<file path="config.mk">
export PLATFORM = asap7
export DESIGN_NAME = fsqrt_unit
export DESIGN_NICKNAME = d
export VERILOG_FILES = /design/src/rtl/fsqrt_unit.sv
export SDC_FILE = /design/constraint.sdc
export NUM_CORES = 1
export LEC_CHECK = 0
export ABC_AREA = 0
export BUFFER_PORTS_ARGS = -buffer_cell BUFx4_ASAP7_75t_R
export CAP_MARGIN = 40
export CORE_UTILIZATION = 45
export CORNER = WC
export CTS_CLUSTER_DIAMETER = 25
export CTS_CLUSTER_SIZE = 20
export DETAILED_ROUTE_END_ITERATION = 8
export PLACE_DENSITY = 0.7
export SETUP_SLACK_MARGIN = 30.0
export SYNTH_ARGS = -nofsm -noshare
export SYNTH_HDL_FRONTEND = slang
export SYNTH_SLANG_ARGS = --single-unit
</file>
<file path="constraint.sdc">
# times in ps, capacitances in fF
create_clock -name clk -period 8920 [get_ports clk]
set_clock_uncertainty 10 [all_clocks]
set_input_delay 1784 -clock clk [delete_from_list [all_inputs] [get_ports clk]]
set_output_delay 1784 -clock clk [all_outputs]
set_load 5 [all_outputs]
</file>
<file path="src/rtl/fsqrt_unit.sv">
// fsqrt_unit: handshaked two-stage wrapper around a combinational
// single-precision square root core.
//
// Ports:
//   clk, rstn                  clock (rising edge), async active-low reset
//   in_valid/in_ready          upstream handshake
//   in_x[31:0], in_tag[TAG_W]  operand and opaque destination tag
//   flush                      synchronous kill of everything in flight
//   out_valid/out_ready        downstream handshake
//   out_y[31:0], out_tag       result and its tag
//   out_invalid                IEEE invalid-operation flag for out_y
//
// Stage 1 holds the operand, tag and its IEEE class. Stage 2 is the output
// register, loaded with either the core result or a special-case override.

// Combinational square root for positive normal operands. The mantissa root
// is formed by a restoring digit-by-digit integer square root and truncated
// (at most 1 ulp low). Zero, negative, inf and NaN operands are handled by
// the wrapper, so their results here are don't-care.
module fsqrt (
    input  logic [31:0] x,
    output logic [31:0] y
);

    logic [47:0] rad;
    logic [25:0] rem;
    logic [25:0] trial;
    logic [23:0] root;
    logic [7:0]  exp_r;

    always_comb begin
        // Odd biased exponent means even unbiased exponent: radicand is
        // M << 23; otherwise one extra shift absorbs the odd power of two.
        if (x[23]) begin
            rad = {1'b0, 1'b1, x[22:0], 23'b0};
        end else begin
            rad = {1'b1, x[22:0], 24'b0};
        end

        rem   = '0;
        root  = '0;
        trial = '0;
        for (int i = 23; i >= 0; i--) begin
            rem   = {rem[23:0], rad[2*i+1 -: 2]};
            trial = {root, 2'b01};
            if (rem >= trial) begin
                rem  = rem - trial;
                root = {root[22:0], 1'b1};
            end else begin
                root = {root[22:0], 1'b0};
            end
        end

        // floor((E - 127) / 2) + 127 == (E + 127) >> 1 for both parities
        exp_r = 8'(({1'b0, x[30:23]} + 9'd127) >> 1);

        // root[23] is the hidden bit and is always set for a normal operand
        y = root[23] ? {x[31], exp_r, root[22:0]} : 32'd0;
    end

endmodule

module fsqrt_unit #(
    parameter int TAG_W = 6
) (
    input  logic             clk,
    input  logic             rstn,
    input  logic             in_valid,
    output logic             in_ready,
    input  logic [31:0]      in_x,
    input  logic [TAG_W-1:0] in_tag,
    input  logic             flush,
    output logic             out_valid,
    input  logic             out_ready,
    output logic [31:0]      out_y,
    output logic [TAG_W-1:0] out_tag,
    output logic             out_invalid
);

    typedef enum logic [2:0] {
        CLS_ZERO,
        CLS_NEG,
        CLS_INF,
        CLS_NAN,
        CLS_NORM
    } cls_e;

    localparam logic [31:0] QNAN    = 32'h7FC0_0000;
    localparam logic [31:0] POS_INF = 32'h7F80_0000;

    logic             s1_valid_q, s1_valid_d;
    logic [31:0]      s1_x_q, s1_x_d;
    logic [TAG_W-1:0] s1_tag_q, s1_tag_d;
    cls_e             s1_cls_q, s1_cls_d;

    logic             s2_valid_q, s2_valid_d;
    logic [31:0]      out_y_q, out_y_d;
    logic [TAG_W-1:0] out_tag_q, out_tag_d;
    logic             out_inv_q, out_inv_d;

    logic             s1_en, s2_en;
    cls_e             in_cls;
    logic [31:0]      sqrt_y;
    logic [31:0]      res_y;
    logic             res_inv;

    // Ready depends only on pipeline occupancy, out_ready and flush; never
    // on in_valid.
    assign s2_en    = !s2_valid_q || out_ready;
    assign s1_en    = !s1_valid_q || s2_en;
    assign in_ready = s1_en && !flush;

    // Denormals count as zero (sign kept); -0 and negative denormals are
    // therefore not "negative". NaN takes priority over the sign.
    always_comb begin
        if (in_x[30:23] == 8'd0) begin
            in_cls = CLS_ZERO;
        end else if (in_x[30:23] == 8'hFF && in_x[22:0] != 23'd0) begin
            in_cls = CLS_NAN;
        end else if (in_x[31]) begin
            in_cls = CLS_NEG;
        end else if (in_x[30:23] == 8'hFF) begin
            in_cls = CLS_INF;
        end else begin
            in_cls = CLS_NORM;
        end
    end

    fsqrt u_fsqrt (
        .x (s1_x_q),
        .y (sqrt_y)
    );

    always_comb begin
        res_y   = sqrt_y;
        res_inv = 1'b0;
        case (s1_cls_q)
            CLS_ZERO: res_y = {s1_x_q[31], 31'b0};
            CLS_NEG: begin
                res_y   = QNAN;
                res_inv = 1'b1;
            end
            CLS_INF:  res_y = POS_INF;
            CLS_NAN: begin
                res_y   = QNAN;
                res_inv = !s1_x_q[22];  // signalling NaN only
            end
            default:  res_y = sqrt_y;
        endcase
    end

    always_comb begin
        s1_valid_d = s1_valid_q;
        s1_x_d     = s1_x_q;
        s1_tag_d   = s1_tag_q;
        s1_cls_d   = s1_cls_q;
        s2_valid_d = s2_valid_q;
        out_y_d    = out_y_q;
        out_tag_d  = out_tag_q;
        out_inv_d  = out_inv_q;

        if (flush) begin
            s1_valid_d = 1'b0;
            s2_valid_d = 1'b0;
        end else begin
            if (s1_en) begin
                s1_valid_d = in_valid;
                if (in_valid) begin
                    s1_x_d   = in_x;
                    s1_tag_d = in_tag;
                    s1_cls_d = in_cls;
                end
            end
            if (s2_en) begin
                s2_valid_d = s1_valid_q;
                if (s1_valid_q) begin
                    out_y_d   = res_y;
                    out_tag_d = s1_tag_q;
                    out_inv_d = res_inv;
                end
            end
        end
    end

    always_ff @(posedge clk or negedge rstn) begin
        if (!rstn) begin
            s1_valid_q <= 1'b0;
            s1_x_q     <= '0;
            s1_tag_q   <= '0;
            s1_cls_q   <= CLS_ZERO;
            s2_valid_q <= 1'b0;
            out_y_q    <= '0;
            out_tag_q  <= '0;
            out_inv_q  <= 1'b0;
        end else begin
            s1_valid_q <= s1_valid_d;
            s1_x_q     <= s1_x_d;
            s1_tag_q   <= s1_tag_d;
            s1_cls_q   <= s1_cls_d;
            s2_valid_q <= s2_valid_d;
            out_y_q    <= out_y_d;
            out_tag_q  <= out_tag_d;
            out_inv_q  <= out_inv_d;
        end
    end

    assign out_valid   = s2_valid_q;
    assign out_y       = out_y_q;
    assign out_tag     = out_tag_q;
    assign out_invalid = out_inv_q;

endmodule

</file>
==> results of run 1 <==
[state kept, by name (all words and copies together) (netlist names)]
| register | cells |
|---|---|
| out_invalid | 1 |
| out_tag | 6 |
| out_valid | 1 |
| out_y | 32 |
| s1_cls_q | 3 |
| s1_tag_q | 6 |
| s1_valid_q | 1 |
| s1_x_q | 32 |
[final timing paths]
path | from | to | slack [ps]
setup / recovery | s1_x_q[23] | out_y[0] | 257
hold / removal | out_y[27] | out_y[27] | 75
setup reg to reg | s1_x_q[23] | out_y[0] | 257
hold reg to reg | out_y[27] | out_y[27] | 75
max in group asynchronous | rstn | out_y[6] | 6974
min in group asynchronous | rstn | s1_valid_q | 1733
[Yosys cell counts (55+ instances only)]
| cell | instances |
|---|---|
| XNOR2x2 | 391 |
| AO21x1 | 356 |
| AND2x2 | 269 |
| NAND2x1 | 220 |
| OA21x2 | 208 |
| BUFx2 | 204 |
| INVx1 | 161 |
| AND3x1 | 151 |
| OR3x1 | 137 |
| MAJx2 | 136 |
| NOR2x1 | 136 |
| OA211x2 | 111 |
| AOI21x1 | 109 |
| DFFASRHQNx1 | 82 |
| OAI21x1 | 80 |
| OR2x2 | 76 |
| AND4x1 | 67 |
| AO221x1 | 58 |
| OR4x1 | 58 |
| AO32x1 | 55 |
[logic make-up (layout without fill, tap and decap cells)]
family | count (synthesis) | count (layout) | share of synthesized area
simple gates | 1253 | 1253 | 0.2783
compound gates | 1291 | 1293 | 0.3728
flops | 82 | 82 | 0.07232
other cells | 1 | 82 | 0.0001018
xor+xnor | 442 | 442 | 0.1653
fa+ha+maj | 141 | 141 | 0.04390
buf+inv | 429 | 330 | 0.06723
[worst max-delay path: cells and delay by family (launching register included)]
kind	cells	cell delay (ps)
XOR/XNOR	11	739
buffers and inverters	9	637
flip-flops	1	106
adder cells (fa/ha/maj)	6	327
AND/OR/NAND/NOR	38	2657
AO/OA/AOI/OAI	63	4053
[what timing repair did]
action,CTS,global route
setup buffers,0,7
endpoints found under the hold margin,0,0
gates resized for setup,0,10
setup endpoints to repair,0,1
hold buffers,0,0
[metal layers]
| layer | track usage | wire (microns) |
|---|---|---|
| M7 | 0 | 0 |
| M6 | 0 | 0 |
| M5 | 0.01351 | 202 |
| M4 | 0.02495 | 1378 |
| M3 | 0.2584 | 5822 |
| M2 | 0.2877 | 4149 |
[metrics by stage]
step	cell area, sq um	hold WS [ps]	setup slack, ps
2_1_floorplan	433.3	69.56	1452
3_3_place_gp	433.2	73.98	296.1
3_5_place_dp	433.2	74.75	170.2
4_1_cts	435.8	74.52	156.4
5_1_grt	436.9	75.51	55.27
6_report	436.9	74.73	257.1
[final cells by class]
class | count | area [sq um]
fill | 4922 | 512.2
multi-input combinational | 3129 | 370.2
sequential | 82 | 31.08
timing repair buffer | 149 | 13.69
tap | 286 | 8.340
inverter | 165 | 7.407
tie | 82 | 3.587
clock buffer | 10 | 1.750
clock inverter | 6 | 0.8019
==> flow_summary.ini, run 1 <==
[setup_path]
cp_slowest_cell = OR5x1
critPathKind = flip-flop to flip-flop
reg2regPathDepth = 127
critPathCaptureType = flip-flop
slowest_delay_ps = 120
start_kind = flip-flop
cp.arrival_ps = 8696
required_ps = 8953
path_common_cell = AO21x1
crit_fanout = 35

[timing]
worst_pin_slew_ps = 279.8
fin_tns_setup_ps = 0
setup_viol_count_final = 0
final_hold_viol_count = 0
drv_slew = 0
rsz0062_at_grt = false
period_needed_ps = 8663
maxSlewHeadroom = 0.1256
fin_crit_sh = 0.9712
clock.fmax_mhz = 115.4

[global_route]
grt_max_degree = 52
gr-total-overflow = 0
grt.total_usage = 0.1214
grt_pass1_vias = 30740
grt_pass1_wl_mm = 17.06

[floorplanning]
start_util = 0.4529
die-area_sq_mm = 0.001083
io_pins = 84
fp-row-count = 114
die_h_microns = 32.91
coreArea_sq_um = 949.1
die_w_microns = 32.91

[routing]
antenna_left = 0
vias = 36230
viasPerCell = 9.268
drc = 0
wl_per_cell_microns = 2.955
drtIter0Drc = 866
drt_wl_total_mm = 11.55
first_pass_iters = 4

[placed_design]
dp.cells = 3884
hpwlAfterDp_mm = 8.922
portBuffers = 83
gp_routability_congestion = 0.6215

[synthesis]
avgSynthCellArea_sq_um = 0.1181
synth_flop_cell = DFFASRHQNx1
synthCells = 3639
synth.area.top_cells = XNOR2x2 15%, AO21x1 7.2%, DFFASRHQNx1 7.2%
synth-seq-cells = 82
yosys_warnings = 1
synth_area_sq_um = 429.8
ys_seq_area_frac = 0.07232
synth_top_cell_by_area = XNOR2x2
synth-async-reset-ratio = 1.000
synth_cell_types = 58
synth_top_area_share = 0.1459

[cells_and_area]
area_delta_synth_final_pct = 1.642
drive_gt1_frac = 0.4438
nets = 3666
final_core_util = 0.4603
fin_cells = 3909
diodes = 0
final_cell_mix = 391 x XNOR2x2, 354 x AO21x1, 269 x AND2x2, 220 x NAND2x1, 208 x OA21x2
final_common_cell = XNOR2x2

[hold_path]
whs_path_depth = 1
hold_path.class = flip-flop to flip-flop

[clock_tree]
htreeDepth = 3
clock_latency_ps = 79
cts_tree = built
clk_pin_slew_ps = 28
cts_buffer_depth = 2
numCtsBuffers = 9
clock_sinks = 82
cts-root-buf = BUFx8

[outcome]
outcome = complete, no violations

[job]
drv_cap = 0
Power of run 1 is left out: the tool's default activity adds up to more than one toggle a clock period on the data nets, which glitch-free logic cannot reach.
==> inputs of run 2 (changes only) <==
--- a/config.mk
+++ b/config.mk
@@ -14,6 +14,7 @@
 export CTS_CLUSTER_SIZE = 20
 export DETAILED_ROUTE_END_ITERATION = 8
 export PLACE_DENSITY = 0.7
+export REMOVE_ABC_BUFFERS = 1
 export SETUP_SLACK_MARGIN = 30.0
 export SYNTH_ARGS = -nofsm -noshare
 export SYNTH_HDL_FRONTEND = slang
==> flow_summary.ini, run 2 (synthesis gave the netlist of run 1 again) <==
[global_route]
grt_pass1_vias = 30440
gr-total-overflow = 0
grt.total_usage = 0.1201
grt_max_degree = 82
grt_pass1_wl_mm = 16.85

[timing]
fin_crit_sh = 0.9701
final_hold_viol_count = 0
setup_viol_count_final = 0
worst_pin_slew_ps = 273.2
rsz0062_at_grt = false
maxSlewHeadroom = 0.1463
period_needed_ps = 8654
drv_slew = 0
worst_hold_slack_ps = 74.18
clock.fmax_mhz = 115.6

[floorplanning]
die_w_microns = 32.91
fp-row-count = 114
die_h_microns = 32.91
io_pins = 84
die-area_sq_mm = 0.001083
coreArea_sq_um = 949.1
start_util = 0.4529

[clock_tree]
numCtsBuffers = 9
clock_sinks = 82
cts_tree = built
cts_buffer_depth = 2
clk_pin_slew_ps = 27
cts-root-buf = BUFx8
clock_latency_ps = 84
cts_hold_buffers = 0
htreeDepth = 3

[routing]
wl_per_cell_microns = 2.896
drtIter0Drc = 845
vias = 36030
first_pass_iters = 4
drc = 0
viasPerCell = 9.228
drt_wl_total_mm = 11.31
antenna_left = 0

[job]
drv_cap = 0

[setup_path]
cp_slowest_cell = OR5x1
critPathCaptureType = flip-flop
path_common_cell = OA21x2
critPathKind = flip-flop to flip-flop
required_ps = 8957
crit_fanout = 38
slowest_delay_ps = 119
start_kind = flip-flop
cp.arrival_ps = 8690

[cells_and_area]
drive_gt1_frac = 0.4431
area_delta_synth_final_pct = 1.510
nets = 3661
final_core_util = 0.4597
fin_cells = 3904
diodes = 0
nFillCells = 4909
final_cell_mix = 391 x XNOR2x2, 356 x AO21x1, 269 x AND2x2, 220 x NAND2x1, 209 x OA21x2
final_common_cell = XNOR2x2

[placed_design]
hpwlAfterDp_mm = 8.600
dp.cells = 3878
portBuffers = 83
gp_routability_congestion = 0.6187

[outcome]
outcome = complete, no violations

[hold_path]
hold_path.class = flip-flop to flip-flop
## run 2: metrics by stage
step                      TNS, ps  instance area, sq um  worst slack [ps]
final                           0                 436.3             266.5
after global routing            0                 436.3             42.15
after CTS                       0                 435.3             177.4
after detailed placement        0                 433.1             186.4
after global placement          0                 433.1             285.9
after floorplan             -4693                 411.7             -1871
## run 2: worst paths after layout
check | end | cells past startpoint | slack (ps) | start
worst max-delay path | out_y[0] | 132 | 266 | s1_x_q[23]
worst min register to register | out_y[13] | 1 | 74 | out_y[13]
min in group asynchronous | s1_valid_q | 1 | 1728 | rstn
max in group asynchronous | out_y[1] | 2 | 6989 | rstn
worst min-delay path | out_y[13] | 1 | 74 | out_y[13]
worst max register to register | out_y[0] | 132 | 266 | s1_x_q[23]
## run 2: worst max-delay path, delay by kind of cell, from the launching register on
family | cells | cell delay (ps)
fa+ha+maj | 5 | 253
flops | 1 | 100
compound gates | 80 | 4920
simple gates | 28 | 1807
buf+inv | 10 | 821
xor+xnor | 9 | 591
## run 2: what timing repair did
| item | CTS | global route |
|---|---|---|
| gates resized for setup | 0 | 4 |
| endpoints found under the setup margin | 0 | 1 |
| setup buffers | 0 | 7 |
## run 2: area by class of cell
class                      count  area (sq um)  area share
timing repair buffer         143         13.47     0.03088
clock buffer                  11         1.720    0.003943
inverter                     165         7.363     0.01688
multi-input combinational   3130         370.2      0.8486
tie                           82         3.587    0.008221
tap                          286         8.340     0.01912
sequential                    82         31.08     0.07125
clock inverter                 5        0.4811    0.001103
## run 2: metal layers
metal | global-route usage | part of all wire | wire (microns)
M2 | 0.2834 | 0.36 | 4072
M3 | 0.2542 | 0.50 | 5705
M4 | 0.02733 | 0.12 | 1370
M5 | 0.01403 | 0.014 | 157
M6 | 0 | 0 | 0
M7 | 0 | 0 | 0
Power of run 2 is left out for the same reason.
==> inputs of run 3 (changes only) <==
--- a/config.mk
+++ b/config.mk
@@ -10,6 +10,7 @@
 export CAP_MARGIN = 40
 export CORE_UTILIZATION = 45
 export CORNER = WC
+export CTS_BUF_LIST = BUFx16f_ASAP7_75t_R
 export CTS_CLUSTER_DIAMETER = 25
 export CTS_CLUSTER_SIZE = 20
 export DETAILED_ROUTE_END_ITERATION = 8
==> flow_summary.ini, run 3 (synthesis gave the netlist of run 1 again) <==
[timing]
drv_slew = 0
setup_viol_count_final = 0
clock.fmax_mhz = 115.5
postLayoutSetupSlackWorst_ps = 260.8
rsz0062_at_grt = false
fin_crit_sh = 0.9708
worst_pin_slew_ps = 282.0
final_hold_viol_count = 0
worst_hold_slack_ps = 74.44
period_needed_ps = 8659
maxSlewHeadroom = 0.1187

[setup_path]
cp_slowest_cell = OR5x1
timing.rr.end = out_y[0]
cp.arrival_ps = 8677
reg2regPathDepth = 133
path_common_cell = OA21x2
required_ps = 8938
slowest_delay_ps = 118
r2r_start = s1_x_q[23]
reg2reg_slack_ps = 261
start_kind = flip-flop
crit_fanout = 38
critPathCaptureType = flip-flop
critPathKind = flip-flop to flip-flop
startpoint = s1_x_q[23]

[floorplanning]
die_h_microns = 32.91
die-area_sq_mm = 0.001083
die_w_microns = 32.91
start_util = 0.4529
coreArea_sq_um = 949.1
fp-row-count = 114
io_pins = 84

[placed_design]
hpwlAfterDp_mm = 8.600
gp_routability_congestion = 0.6187
place_ws_ps = 186.4
portBuffers = 83

[routing]
viasPerCell = 9.202
antenna_left = 0
first_pass_iters = 6
wl_per_cell_microns = 2.895
vias = 35920
drc = 0
drtIter0Drc = 909
drt_wl_total_mm = 11.30

[clock_tree]
cts_buffer_depth = 2
htreeDepth = 3
cts-root-buf = BUFx16f
clk_pin_slew_ps = 17
cts_tree = built
clock_latency_ps = 76
clock_sinks = 82
numCtsBuffers = 9

[hold_path]
holdPathEnd = out_y[13]
whs_path_depth = 1
hold_path.class = flip-flop to flip-flop
min-delay-start = out_y[13]

[job]
drv_cap = 0

[global_route]
grt_pass1_wl_mm = 16.85
grt_max_degree = 82
gr-total-overflow = 0
grt_pass1_vias = 30460
busiest_layer = M2
grt.total_usage = 0.1201
m4_usage = 0.02733
grtUsagem3 = 0.2542
use_m2 = 0.2836

[cells_and_area]
area_delta_synth_final_pct = 1.801
final_cell_mix = 391 x XNOR2x2, 356 x AO21x1, 269 x AND2x2, 220 x NAND2x1, 209 x OA21x2
final_common_cell = XNOR2x2
nets = 3661
drive_gt1_frac = 0.4425
diodes = 0

[outcome]
outcome = complete, no violations
-- run 3: timing repair --
action	CTS	global route
hold endpoints to repair	0	0
setup endpoints to repair	0	1
gates resized for setup	0	4
setup buffers	0	7
hold buffers	0	0
-- run 3: metrics by stage --
stage	setup TNS (ps)	cells	utilization	cell area, sq um
after global placement	0	3878	0.4564	433.1
after global routing	0	3904	0.4610	437.5
after floorplan	-4693	3456	-	411.7
final	0	3904	0.4610	437.5
after CTS	0	3894	0.4600	436.6
after detailed placement	0	3878	0.4564	433.1
-- run 3: layout make-up --
type                       instances  area, sq um
multi-input combinational       3130        370.2
inverter                         165        7.363
fill                            4912        511.5
tap                              286        8.340
timing repair buffer             143        13.47
clock inverter                     7       0.5686
clock buffer                       9        2.887
sequential                        82        31.08
tie                               82        3.587
-- run 3: worst max-delay path, delay by kind of cell (launching register included) --
kind | cells | cell delay, ps
flops | 1 | 97
compound gates | 72 | 4402
fa+ha+maj | 6 | 303
simple gates | 35 | 2177
buf+inv | 12 | 978
xor+xnor | 8 | 532
-- run 3: how the worst max path moves through the flow --
stage / end / slack [ps] / cells past startpoint
3_5_place_dp: out_y[0] / 186 / 132
5_1_grt: out_y[0] / 36 / 132
4_1_cts: out_y[0] / 177 / 132
3_3_place_gp: out_y[0] / 286 / 132
2_1_floorplan: out_y[0] / -1871 / 122
6_report: out_y[0] / 261 / 133
-- run 3: layer usage --
metal / vias up / wire length, microns
M6: 2 / 3
M2: 20050 / 4114
M1: 13210 / -
M4: 154 / 1314
M3: 2497 / 5711
M7: - / 2
M5: 6 / 155
Power of run 3 is left out for the same reason.
